File: src/rtl/seq_det_arbiter.sv
// Shared 4-bit serial pattern detector with round-robin grant between two
// requesters. One frame of FRAME_LEN bits is searched per grant, overlap allowed.
module seq_det_arbiter #(
  parameter int unsigned FRAME_LEN = 8,
  parameter int unsigned CNT_W     = 8
) (
  input  logic             clk,
  input  logic             rst,
  input  logic [1:0]       req,
  input  logic [1:0]       din,
  input  logic [3:0]       pat,
  input  logic             pat_load,
  output logic [1:0]       gnt,
  output logic             busy,
  output logic             match,
  output logic             match_id,
  output logic [CNT_W-1:0] match_cnt0,
  output logic [CNT_W-1:0] match_cnt1,
  output logic             done
);

  typedef enum logic [1:0] {IDLE, RUN, DONE} state_t;

  localparam logic [7:0] LAST_IDX = 8'(FRAME_LEN - 1);

  state_t     state, state_nxt;
  logic       w;
  logic       last;
  logic [7:0] bitcnt;
  logic [2:0] hist;
  logic [3:0] patreg;

  logic       win;
  logic       bit_in;
  logic       abort;
  logic       last_bit;
  logic       hit;
  logic [3:0] cand;

  // Arbitration, candidate formation and match/abort/frame-end decode
  always_comb begin
    win = 1'b0;
    unique case (req)
      2'b01:   win = 1'b0;
      2'b10:   win = 1'b1;
      2'b11:   win = ~last;
      default: win = 1'b0;
    endcase
    bit_in   = din[w];
    abort    = ~req[w];
    cand     = {hist, bit_in};
    last_bit = (bitcnt == LAST_IDX);
    hit      = (state == RUN) && !abort && (cand == patreg) && (bitcnt >= 8'd3);
  end

  // Next-state logic and state-decoded outputs
  always_comb begin
    state_nxt = state;
    gnt       = '0;
    busy      = 1'b0;
    done      = 1'b0;
    unique case (state)
      IDLE: if (|req) state_nxt = RUN;
      RUN: begin
        gnt  = w ? 2'b10 : 2'b01;
        busy = 1'b1;
        if (abort || last_bit) state_nxt = DONE;
      end
      DONE: begin
        done      = 1'b1;
        state_nxt = IDLE;
      end
      default: state_nxt = IDLE;
    endcase
  end

  // State register
  always_ff @(posedge clk or negedge rst) begin
    if (!rst) state <= IDLE;
    else      state <= state_nxt;
  end

  // Datapath: grant pointer, pattern register, history, bit counter, counters
  always_ff @(posedge clk or negedge rst) begin
    if (!rst) begin
      w          <= 1'b0;
      last       <= 1'b1;
      bitcnt     <= '0;
      hist       <= '0;
      patreg     <= 4'b1001;
      match      <= 1'b0;
      match_id   <= 1'b0;
      match_cnt0 <= '0;
      match_cnt1 <= '0;
    end else begin
      match <= hit;
      if (hit) begin
        match_id <= w;
        if (!w && (match_cnt0 != '1)) match_cnt0 <= match_cnt0 + CNT_W'(1);
        if (w && (match_cnt1 != '1))  match_cnt1 <= match_cnt1 + CNT_W'(1);
      end
      unique case (state)
        IDLE: begin
          if (pat_load) patreg <= pat;
          if (|req) begin
            w      <= win;
            last   <= win;
            bitcnt <= '0;
            hist   <= '0;
          end
        end
        RUN: begin
          if (!abort) begin
            hist   <= {hist[1:0], bit_in};
            bitcnt <= bitcnt + 8'd1;
          end
        end
        DONE: begin
          hist   <= '0;
          bitcnt <= '0;
        end
        default: ;
      endcase
    end
  end

endmodule

File: config.mk
export PLATFORM = ihp-sg13g2
export DESIGN_NAME = seq_det_arbiter
export DESIGN_NICKNAME = d
export VERILOG_FILES = /design/src/rtl/seq_det_arbiter.sv
export SDC_FILE = /design/constraint.sdc
export NUM_CORES = 1
export LEC_CHECK = 0
export BUFFER_PORTS_ARGS = -buffer_cell sg13g2_buf_2
export CAP_MARGIN = 10
export CORE_UTILIZATION = 40
export CTS_CLUSTER_SIZE = 7
export DETAILED_ROUTE_END_ITERATION = 8
export PLACE_DENSITY = 0.59
export SLEW_MARGIN = 20
export SYNTH_ARGS = -nofsm -noshare
export SYNTH_HDL_FRONTEND = slang
export SYNTH_SLANG_ARGS = --single-unit
File: constraint.sdc
create_clock -name clk -period 1.35 [get_ports clk]
set_input_delay 0.135 -clock clk [delete_from_list [all_inputs] [get_ports clk]]
set_output_delay 0.135 -clock clk [all_outputs]
set_load 0.005 [all_outputs]
==> summary.txt, run 1 <==
Cells and area
  – Register area: ~1800 um^2
  – Multi-input gate area: 1400 um^2
  – Most common cell after layout, fill and taps aside: dfrbpq_1
  – NumNets Final: about 240
  – Most frequent cells in the layout: 36 x dfrbpq_1, 35 x buf_2, 17 x xor2_1
  – Diodes inserted: 0
  – Layout cell share with drive strength beyond 1: approximately 24%
  – Fillcell total: 476
  – Area Growth Syn to Fin: 12.9%
  – Final Util: 47.9%

Logic synthesis
  – Distinct cell type count after synthesis: 29
  – Syn nets: 187
  – Seq/Total Area, Yosys: 53.6%
  – Yosys warning count: 1
  – Post-Synthesis Cell Area: 3380 um^2
  – Synthesis-stage register bit count: 37
  – Cells after Synth: between 150 and 200
  – Avg Cell Area, Syn: 19.2 um^2

Critical path
  – Crit-path cells: mux2_1 > xor2_1 > nand4_1 > buf_2 > buf_1 > nor4_1 > xor2_1
  – Crit path from: w
  – Reg2Reg Depth: 7
  – Critical Path Start Type: flop
  – CP endpoint kind: flop
  – Max FO, Critical Path: 6
  – Worst r2r src: w
  – Crit Path Category: flop to flop
  – Worst Path Buf+Inv: 2
  – Reg2reg end: match_cnt1[2]
  – CP max-delay cell: nor4_1
  – Crit-path leading delay family: simple AND/OR/NAND/NOR gates
  – Worst endpoint data arrival time: 1410 ps
  – Worst EP required: 1450 ps
  – CP Depth: 7
  – Flop2flop setup slack: approximately 39 ps
  – Most frequent CP cell: xor2_1
  – Crit-path max cell delay: roughly 250 ps

Clock network
  – Bufs on Longest Clock Path: 2
  – CTS tree: done
  – Worst-path clk slew: 40 ps
  – Clock Sinks: 37
  – Number of CTS-inserted buffers: 9
  – Hold buffer count at cts: 0
  – Clock Latency Late Sink: 230 ps
  – CTS root buf: buf_4
  – H-tree level count: 3

Floorplan
  – Area of the die: 16,100 um^2
  – Die Ht: 127 um
  – Initial cell density of the core: 42.4%
  – Die W: roughly 130 um
  – I/O pin total: 33
  – Tap cells: 0
  – Core outline area: roughly 8000 um^2
  – Std-Cell Rows: 23

STA
  – Final Hold Vio Count: 0
  – Relative slew slack: 90.0%
  – Max Slew Vio Count: 0
  – Fmax: 763 MHz
  – Final TNS setup: 0 ps
  – Worst setup margin: 38.9 ps
  – Pins over their fanout limit: 0
  – Min Tclk post-route: roughly 1300 ps
  – Final setup viols: 0
  – Crit share post-route: 97.1%
  – Clock Skews: 4.24 ps
  – Worst slew pin tran: 250 ps

Status
  – Run status: finished, final reports clean

Place
  – Place WS: 57.3 ps
  – Port buffer count: 32
  – Post-DP HPWL: between 4000 and 5000 um
  – Global placer's final weighted congestion: 0.511

Routing
  – Post-DR wirelength/cell: 26.4 um
  – DR iter-0 viols: 127
  – DR pass1 iterations: 4
  – Metal3 WL: 2580 um
  – Final ANT Viol Nets: 0
  – Metal2 WL: 3300 um
  – WL final: 5990 um
  – DR WL Metal4: 102 um
  – # DRC: 0
  – Via count: 1,403
  – Vias per cell: just over 6

Global route
  – GRT Overall Usage: 5.52%
  – Overflow after GRT: 0
  – Vias in the first global route: between 1,000 and 1,500
  – First-pass GRT wire length: 9580 um
  – Largest net degree at the start of global routing: 9
  – Initial antenna violation count: 0

Power and ir drop
  – P_leak: 274 nW
  – Cell Pwr Density: 757 nW/um^2
  – Design Power: 2.89 mW
  – Peak supply drop: 0.00505 V

Worst hold path
  – Worst Hold Path Cells: 2
  – HP Start: pat[0]
  – Hold Path Sink: patreg[0]
  – Hold Path Class: primary input to flop

Run
  – MaxCap Viol Count: 0
## power breakdown
part	switching [mW]	internal, mW
sequential	0.0858	1.70
combinational	0.344	0.254
clock	0.250	0.251
total	0.680	2.21
## synth_stat cells (all sizes together)
cell type / count / area share [%]
nor2b: 3 / 0.91
or2: 2 / 0.54
nor3: 6 / 1.6
xor2: 17 / 7.3
mux2: 7 / 3.8
xnor2: 5 / 2.1
a21oi: 5 / 1.3
dfrbpq: 37 / 54
and4: 2 / 0.86
a21o: 2 / 0.75
and2: 7 / 1.9
nor2: 14 / 3.0
nand2b: 3 / 0.80
inv: 7 / 1.1
o21ai: 5 / 1.3
nand3: 5 / 1.3
nand4: 11 / 3.5
nor4: 11 / 5.5
a22oi: 4 / 1.3
nand2: 12 / 2.7
and3: 1 / 0.38
or3: 1 / 0.38
buf: 9 / 4.0
## metrics by stage
step	instances	area [um^2]	hold slack (ps)
final	227	3820	45.5
after floorplan	176	3380	207
after global placement	213	3650	274
after CTS	225	3800	39.6
after detailed placement	213	3650	271
after global routing	227	3820	32.0
## worst reg2reg max path, stage delays in order (launching register included)
cell      delay, ps
dfrbpq_2        220
mux2_1          180
xor2_1           80
nand4_1          90
buf_2           120
buf_1           100
nor4_1          250
xor2_1          150
## what timing repair did
item	in CTS	in global routing
setup buffers	0	2
hold endpoints to repair	0	0
setup endpoints to repair	0	10
gates resized for setup	0	2
## worst max-delay path by stage
stage / endpoint
final: match_cnt1[2]
after global routing: match_cnt1[2]
after CTS: match_cnt0[6]
after detailed placement: match_cnt0[3]
after global placement: match_cnt0[0]
after floorplan: match_cnt0[4]
## registers in the layout, summed over array words and instances (netlist names)
register and flops:
bitcnt 8, hist 3, last 1, match 1, match_cnt0 8, match_cnt1 8, match_id 1, patreg 4
state 2, w 1
## metal layers
metal	share of wire, %	track usage [%]
Metal2	55	14.3
Metal3	43	8.47
Metal4	1.7	0
Metal5	0	0
## logic make-up after synthesis
group,Yosys count,share of synthesized area [%]
and+or+nand+nor,78,23.4
buffers and inverters,16,5.10
AOI/OAI and AO/OA,16,4.72
xor gates and xnor gates,22,9.44
DFF,37,53.6
muxes,7,3.76
## cell type report
cell class                      instances  area share [%]
Clock inverter                          3           0.428
Multi-Input combinational cell        123            36.6
Inverter                                7           0.998
Sequential cell                        37            47.5
Timing Repair Buffer                   48            11.0
Clock buffer                            9            3.42
Note: power is estimated with default switching activity, not from simulation.
==> run 2, diff against run 1 <==
--- a/config.mk
+++ b/config.mk
@@ -11,6 +11,7 @@
 export CTS_CLUSTER_SIZE = 7
 export DETAILED_ROUTE_END_ITERATION = 8
 export PLACE_DENSITY = 0.59
+export REMOVE_ABC_BUFFERS = 1
 export SLEW_MARGIN = 20
 export SYNTH_ARGS = -nofsm -noshare
 export SYNTH_HDL_FRONTEND = slang
==> run 2 against run 1 <==
Largest power group unchanged. Sequential power barely moved. Maximum frequency rose by 3.7%. Critical path type unchanged. Largest cell class unchanged. Highest routed layer unchanged. Register-to-register slack improved by 50 ps. Clock skew rose by 0.69 ps. Flip-flop and latch count did not move. Die area did not move. Combinational power barely moved. Utilization rose by 0.18 points.
==> summary.txt, run 2 (synthesis results as in run 1) <==
Floorplan
  – Area of the die: 16,100 um^2 (unchanged)
  – Die W: 127 um (unchanged)
  – Std-Cell Rows: 23 (unchanged)
  – Tap cells: 0 (unchanged)
  – Die Ht: 127 um (unchanged)
  – Initial cell density of the core: 42.4% (unchanged)
  – Core outline area: 7970 um^2 (unchanged)
  – I/O pin total: 33 (unchanged)

Critical path
  – Max FO, Critical Path: 6 (unchanged)
  – Worst EP required: 1450 ps (about the same)
  – Worst endpoint data arrival time: 1370 ps (was 1410 ps)
  – Critical Path Start Type: flop (unchanged)
  – Crit Path Category: flop to flop (unchanged)
  – CP endpoint kind: flop (unchanged)

Routing
  – Vias per cell: 6.31 (was 6.18)
  – DR pass1 iterations: 4 (unchanged)
  – Post-DR wirelength/cell: 26.1 um (was 26.4 um)
  – Final ANT Viol Nets: 0 (unchanged)
  – # DRC: 0 (unchanged)
  – Via count: 1,420 (was 1,403)
  – DR iter-0 viols: 75 (was 127)
  – WL final: 5870 um (was 5990 um)

Cells and area
  – Layout cell share with drive strength beyond 1: 24.9% (was 24.2%)
  – Biggest registers after layout: bitcnt: 8 flops, match_cnt0: 8 flops, match_cnt1: 8 flops (unchanged)
  – Register area: 1810 um^2 (about the same)
  – Most frequent cells in the layout: 37 x dfrbpq_1, 35 x buf_2, 17 x xor2_1 (was 36 x dfrbpq_1, 35 x buf_2, 17 x xor2_1)
  – Final instance area: 3830 um^2 (was 3820 um^2)
  – Most common cell after layout, fill and taps aside: dfrbpq_1 (unchanged)
  – Final Non-Filler Cells: 225 (was 227)
  – Multi-input gate area: 1430 um^2 (was 1400 um^2)
  – NumNets Final: 235 (was 237)
  – Diodes inserted: 0 (unchanged)
  – Area Growth Syn to Fin: 13.3% (was 12.9%)
  – Fillcell total: 480 (was 476)

Place
  – Place WS: 3.63 ps (was 57.3 ps)
  – Placed inst area: 3640 um^2 (was 3650 um^2)
  – Post-DP HPWL: 4510 um (was 4570 um)
  – Global placer's final weighted congestion: 0.503 (was 0.511)
  – Port buffer count: 32 (unchanged)
  – Placed Cells: 212 (was 213)

STA
  – Min Tclk post-route: 1260 ps (was 1310 ps)
  – Relative slew slack: 89.7% (was 90.0%)
  – Final setup viols: 0 (unchanged)
  – Max Slew Vio Count: 0 (unchanged)
  – Crit share post-route: 93.7% (was 97.1%)
  – Final Hold Vio Count: 0 (unchanged)
  – Pins over their fanout limit: 0 (unchanged)
  – Clock Skews: 4.93 ps (was 4.24 ps)
  – Worst slew pin tran: 257 ps (was 250 ps)
  – Worst setup margin: 85.4 ps (was 38.9 ps)
  – Fmax: 791 MHz (was 763 MHz)
  – Hold slack final: 38.3 ps (was 45.5 ps)

Clock network
  – Clock Latency Late Sink: 230 ps (about the same)
  – CTS tree: done (unchanged)
  – Clock Sinks: 37 (unchanged)
  – Hold buffer count at cts: 0 (unchanged)
  – Number of CTS-inserted buffers: 9 (unchanged)
  – H-tree level count: 3 (unchanged)
  – Bufs on Longest Clock Path: 2 (unchanged)
  – Worst-path clk slew: 40 ps (about the same)
  – CTS root buf: buf_4 (unchanged)

Global route
  – Largest net degree at the start of global routing: 9 (unchanged)
  – First-pass GRT wire length: 9130 um (was 9580 um)
  – Overflow after GRT: 0 (unchanged)
  – GRT Overall Usage: 5.27% (was 5.52%)
  – Vias in the first global route: 1,436 (was 1,484)
  – Initial antenna violation count: 0 (unchanged)

Run
  – MaxCap Viol Count: 0 (unchanged)

Status
  – Run status: finished, final reports clean (unchanged)

Power and ir drop
  – Design Power: 2.89 mW (about the same)
  – Cell Pwr Density: 753 nW/um^2 (was 757 nW/um^2)
  – P_leak: 272 nW (was 274 nW)
  – Peak supply drop: 0.00509 V (was 0.00505 V)

Worst hold path
  – Hold Path Class: primary input to flop (unchanged)
==> run 2: path summary, 6_finish.rpt <==
check | from | endpoint | slack [ps] | cells after the start
setup / recovery | w | match_cnt1[2] | 90 | 7
hold / removal | pat[3] | patreg[3] | 40 | 2
setup reg to reg | w | match_cnt1[2] | 90 | 7
hold reg to reg | last | last | 300 | 1
max in group asynchronous | rst | match_cnt0[7] | 920 | 2
min in group asynchronous | rst | match_cnt1[0] | 120 | 1
==> run 2: stage by stage <==
step	setup TNS, ps	util (%)
after floorplan	-4690	-
after global placement	0	45.6
after detailed placement	0	45.6
after CTS	0	47.6
after global routing	-16.4	48.1
final	0	48.1
==> run 2: routing by layer <==
layer   wire [um]  track usage [%]  vias to the layer above
Metal3       2540             8.05                       21
Metal5          0                0                        -
Metal2       3250             13.7                      660
Metal4         80                0                        0
Metal1          -                -                      739
==> run 2: power breakdown <==
part	internal [mW]	total (mW)	switching (mW)
Combinational	0.252	0.596	0.344
Sequential	1.70	1.79	0.0900
Clock	0.251	0.499	0.248
Total	2.20	2.89	0.682
==> run 2: cell type report <==
| type | instances | area share (%) |
|---|---|---|
| Sequential cell | 37 | 47.3 |
| Multi-Input combinational cell | 123 | 37.3 |
| Timing Repair Buffer | 46 | 10.6 |
| Clock buffer | 9 | 3.41 |
| Inverter | 7 | 0.994 |
| Clock inverter | 3 | 0.426 |
==> run 2: worst max-delay path, cell delays in order (launching register included) <==
cell and delay, ps:
dfrbpq_1 220, mux2_1 200, xor2_1 80, nand4_1 100, buf_2 120, buf_2 120, nor4_2 160, xor2_1 130
==> run 2: timing repair <==
item	4_1_cts	5_1_grt
gates resized for setup	0	5
setup buffers	1	0
pin swaps	0	1
setup endpoints to repair	4	10
==> run 3, diff against run 2 <==
--- a/config.mk
+++ b/config.mk
@@ -10,7 +10,7 @@
 export CORE_UTILIZATION = 40
 export CTS_CLUSTER_SIZE = 7
 export DETAILED_ROUTE_END_ITERATION = 8
-export PLACE_DENSITY = 0.59
+export PLACE_DENSITY = 0.68
 export REMOVE_ABC_BUFFERS = 1
 export SLEW_MARGIN = 20
 export SYNTH_ARGS = -nofsm -noshare
==> run 3 against run 2 <==
Sequential power about the same. Clock skew decreased by 1.4 ps. Total power is 0.89% lower. Utilization decreased by 0.16 points. Non-clock buffer count is 1 higher. Die area is the same. Sequential share of layout area rose by 0.20 points. Critical path type unchanged. Critical endpoint is now match_cnt1[1]. Largest cell class unchanged.
==> summary.txt, run 3 (synthesis results as in run 1) <==
Clock network
  – Post-CTS resize count: 0 (unchanged)
  – Bufs on Longest Clock Path: 2 (unchanged)
  – Number of CTS-inserted buffers: 9 (unchanged)
  – Hold buffer count at cts: 0 (unchanged)
  – Worst-path clk slew: 40 ps (about the same)
  – H-tree level count: 3 (unchanged)
  – CTS tree: done (unchanged)
  – CTS root buf: buf_4 (unchanged)
  – Clock Latency Late Sink: 220 ps (was 230 ps)
  – Clock Sinks: 37 (unchanged)
  – Setup Buffers After CTS: 0 (was 1)

Power and ir drop
  – Peak supply drop: 0.00433 V (was 0.00509 V)
  – Gate power share: 20.1% (was 20.6%)
  – Cell Pwr Density: 749 nW/um^2 (was 753 nW/um^2)
  – Sequential share of power: 62.6% (was 62.1%)
  – P_int: 2.20 mW (about the same)
  – Net load switching power: 0.660 mW (was 0.682 mW)
  – Switching share of power: 23.1% (was 23.6%)
  – Clock share of power: 17.3% (about the same)
  – P_leak: 277 nW (was 272 nW)

Global route
  – GRT Overall Usage: 5.06% (was 5.27%)
  – Vias in the first global route: 1,420 (was 1,436)
  – Largest net degree at the start of global routing: 9 (unchanged)
  – First-pass GRT wire length: 8740 um (was 9130 um)
  – Overflow after GRT: 0 (unchanged)
  – Initial antenna violation count: 0 (unchanged)

Critical path
  – Most frequent CP cell: xor2_1
  – CP max-delay cell: dfrbpq_2 (was dfrbpq_1)
  – Crit-path cells: mux2_1 > xor2_1 > nand4_1 > buf_2 > buf_1 > nor4_1 > xor2_1 (was mux2_1 > xor2_1 > nand4_1 > buf_2 > buf_2 > nor4_2 > xor2_1)
  – Worst endpoint data arrival time: 1360 ps (was 1370 ps)
  – CP endpoint kind: flop (unchanged)
  – Max FO, Critical Path: 7 (was 6)
  – Worst EP required: 1450 ps (about the same)
  – Reg2Reg Depth: 7 (unchanged)
  – Crit Path Category: flop to flop (unchanged)
  – Crit-path max cell delay: 210 ps (was 220 ps)
  – Critical Path Start Type: flop (unchanged)

Place
  – Global placer's final weighted congestion: 0.506 (was 0.503)
  – Placed inst area: 3660 um^2 (was 3640 um^2)
  – Placed Cells: 214 (was 212)
  – Place WS: 34.1 ps (was 3.63 ps)
  – Post-DP HPWL: 4220 um (was 4510 um)
  – Port buffer count: 32 (unchanged)

Worst hold path
  – Hold Path Class: primary input to flop (unchanged)
  – Worst Hold Path Cells: 2 (unchanged)

Floorplan
  – Die Ht: 127 um (unchanged)
  – Core outline area: 7970 um^2 (unchanged)
  – Tap cells: 0 (unchanged)
  – I/O pin total: 33 (unchanged)
  – Std-Cell Rows: 23 (unchanged)
  – Die W: 127 um (unchanged)
  – Initial cell density of the core: 42.4% (unchanged)
  – Area of the die: 16,100 um^2 (unchanged)

Routing
  – Via count: 1,344 (was 1,420)
  – DR pass1 iterations: 4 (unchanged)
  – Vias per cell: 5.95 (was 6.31)
  – WL final: 5430 um (was 5870 um)
  – Post-DR wirelength/cell: 24.0 um (was 26.1 um)
  – DR WL Metal4: 62 um (was 80 um)
  – DR iter-0 viols: 83 (was 75)
  – Final ANT Viol Nets: 0 (unchanged)
  – Metal3 WL: 2380 um (was 2540 um)
  – # DRC: 0 (unchanged)
  – Metal2 WL: 2980 um (was 3250 um)

Run
  – MaxCap Viol Count: 0 (unchanged)

STA
  – Min Tclk post-route: 1260 ps (about the same)
  – RSZ-0062 raised after global routing: no
  – Crit share post-route: 93.6% (was 93.7%)
  – Relative slew slack: 90.6% (was 89.7%)
  – Max Slew Vio Count: 0 (unchanged)
  – Final setup viols: 0 (unchanged)
  – Worst slew pin tran: 236 ps (was 257 ps)
  – Worst setup margin: 86.7 ps (was 85.4 ps)
  – Pins over their fanout limit: 0 (unchanged)
  – Clock Skews: 3.54 ps (was 4.93 ps)
  – Fmax: 792 MHz (was 791 MHz)
  – Final Hold Vio Count: 0 (unchanged)

Cells and area
  – Diodes inserted: 0 (unchanged)
  – Area Growth Syn to Fin: 12.9% (was 13.3%)
  – Fillcell total: 465 (was 480)
  – Layout cell share with drive strength beyond 1: 24.3% (was 24.9%)
  – Biggest registers after layout: bitcnt: 8 flops, match_cnt0: 8 flops, match_cnt1: 8 flops (unchanged)
  – Most common cell after layout, fill and taps aside: dfrbpq_1 (unchanged)
  – NumNets Final: 236 (was 235)
  – Final Non-Filler Cells: 226 (was 225)
  – Final instance area: 3820 um^2 (was 3830 um^2)
  – Final Util: 47.9% (was 48.1%)
  – Most frequent cells in the layout: 36 x dfrbpq_1, 34 x buf_2, 17 x xor2_1 (was 37 x dfrbpq_1, 35 x buf_2, 17 x xor2_1)

Status
  – Run status: finished, final reports clean (unchanged)
-- run 3: layout make-up --
class / count / area [um^2] / share of cell area, %
clock buffers: 9 / 131 / 3.42
repair buffers: 47 / 410 / 10.7
inverters: 7 / 38.1 / 0.998
flip-flops and latches: 37 / 1810 / 47.5
multi-input cells: 123 / 1410 / 36.9
clock inverters: 3 / 16.3 / 0.428
-- run 3: power by group through the flow --
stage	Combinational (mW)	Clock [mW]	Sequential, mW
after floorplan	0.353	0	1.80
after global placement	0.574	0	1.81
after detailed placement	0.580	0	1.81
after CTS	0.582	0.511	1.79
after global routing	0.651	0.562	1.81
final	0.574	0.495	1.79
-- run 3: critical path, delay by kind of cell (launching register included) --
kind | cells | cell delay, ps
xor+xnor | 2 | 210
mux | 1 | 180
flops | 1 | 210
buf+inv | 2 | 240
simple gates | 2 | 280
-- run 3: path summary, 6_finish.rpt --
path	to	slack (ps)	startpoint
max	match_cnt1[1]	90	w
min	patreg[3]	40	pat[3]
max reg2reg	match_cnt1[1]	90	w
min reg2reg	last	300	last
max in group asynchronous	match_cnt0[5]	810	rst
min in group asynchronous	match_cnt1[7]	80	rst
-- run 3: routing by layer --
layer / part of all wire, % / up-vias / GRT usage (%)
Metal5: 0 / - / 0
Metal2: 55 / 583 / 12.3
Metal1: - / 741 / -
Metal4: 1.1 / 0 / 0
Metal3: 44 / 20 / 8.34
-- run 3: per-stage QoR --
stage	power [mW]	hold slack [ps]	TNS, ps
detailed placement	2.39	271	0
global placement	2.38	270	0
global route	3.02	17.4	0
floorplan	2.15	207	-4690
finish	2.86	41.4	0
CTS	2.88	33.2	0
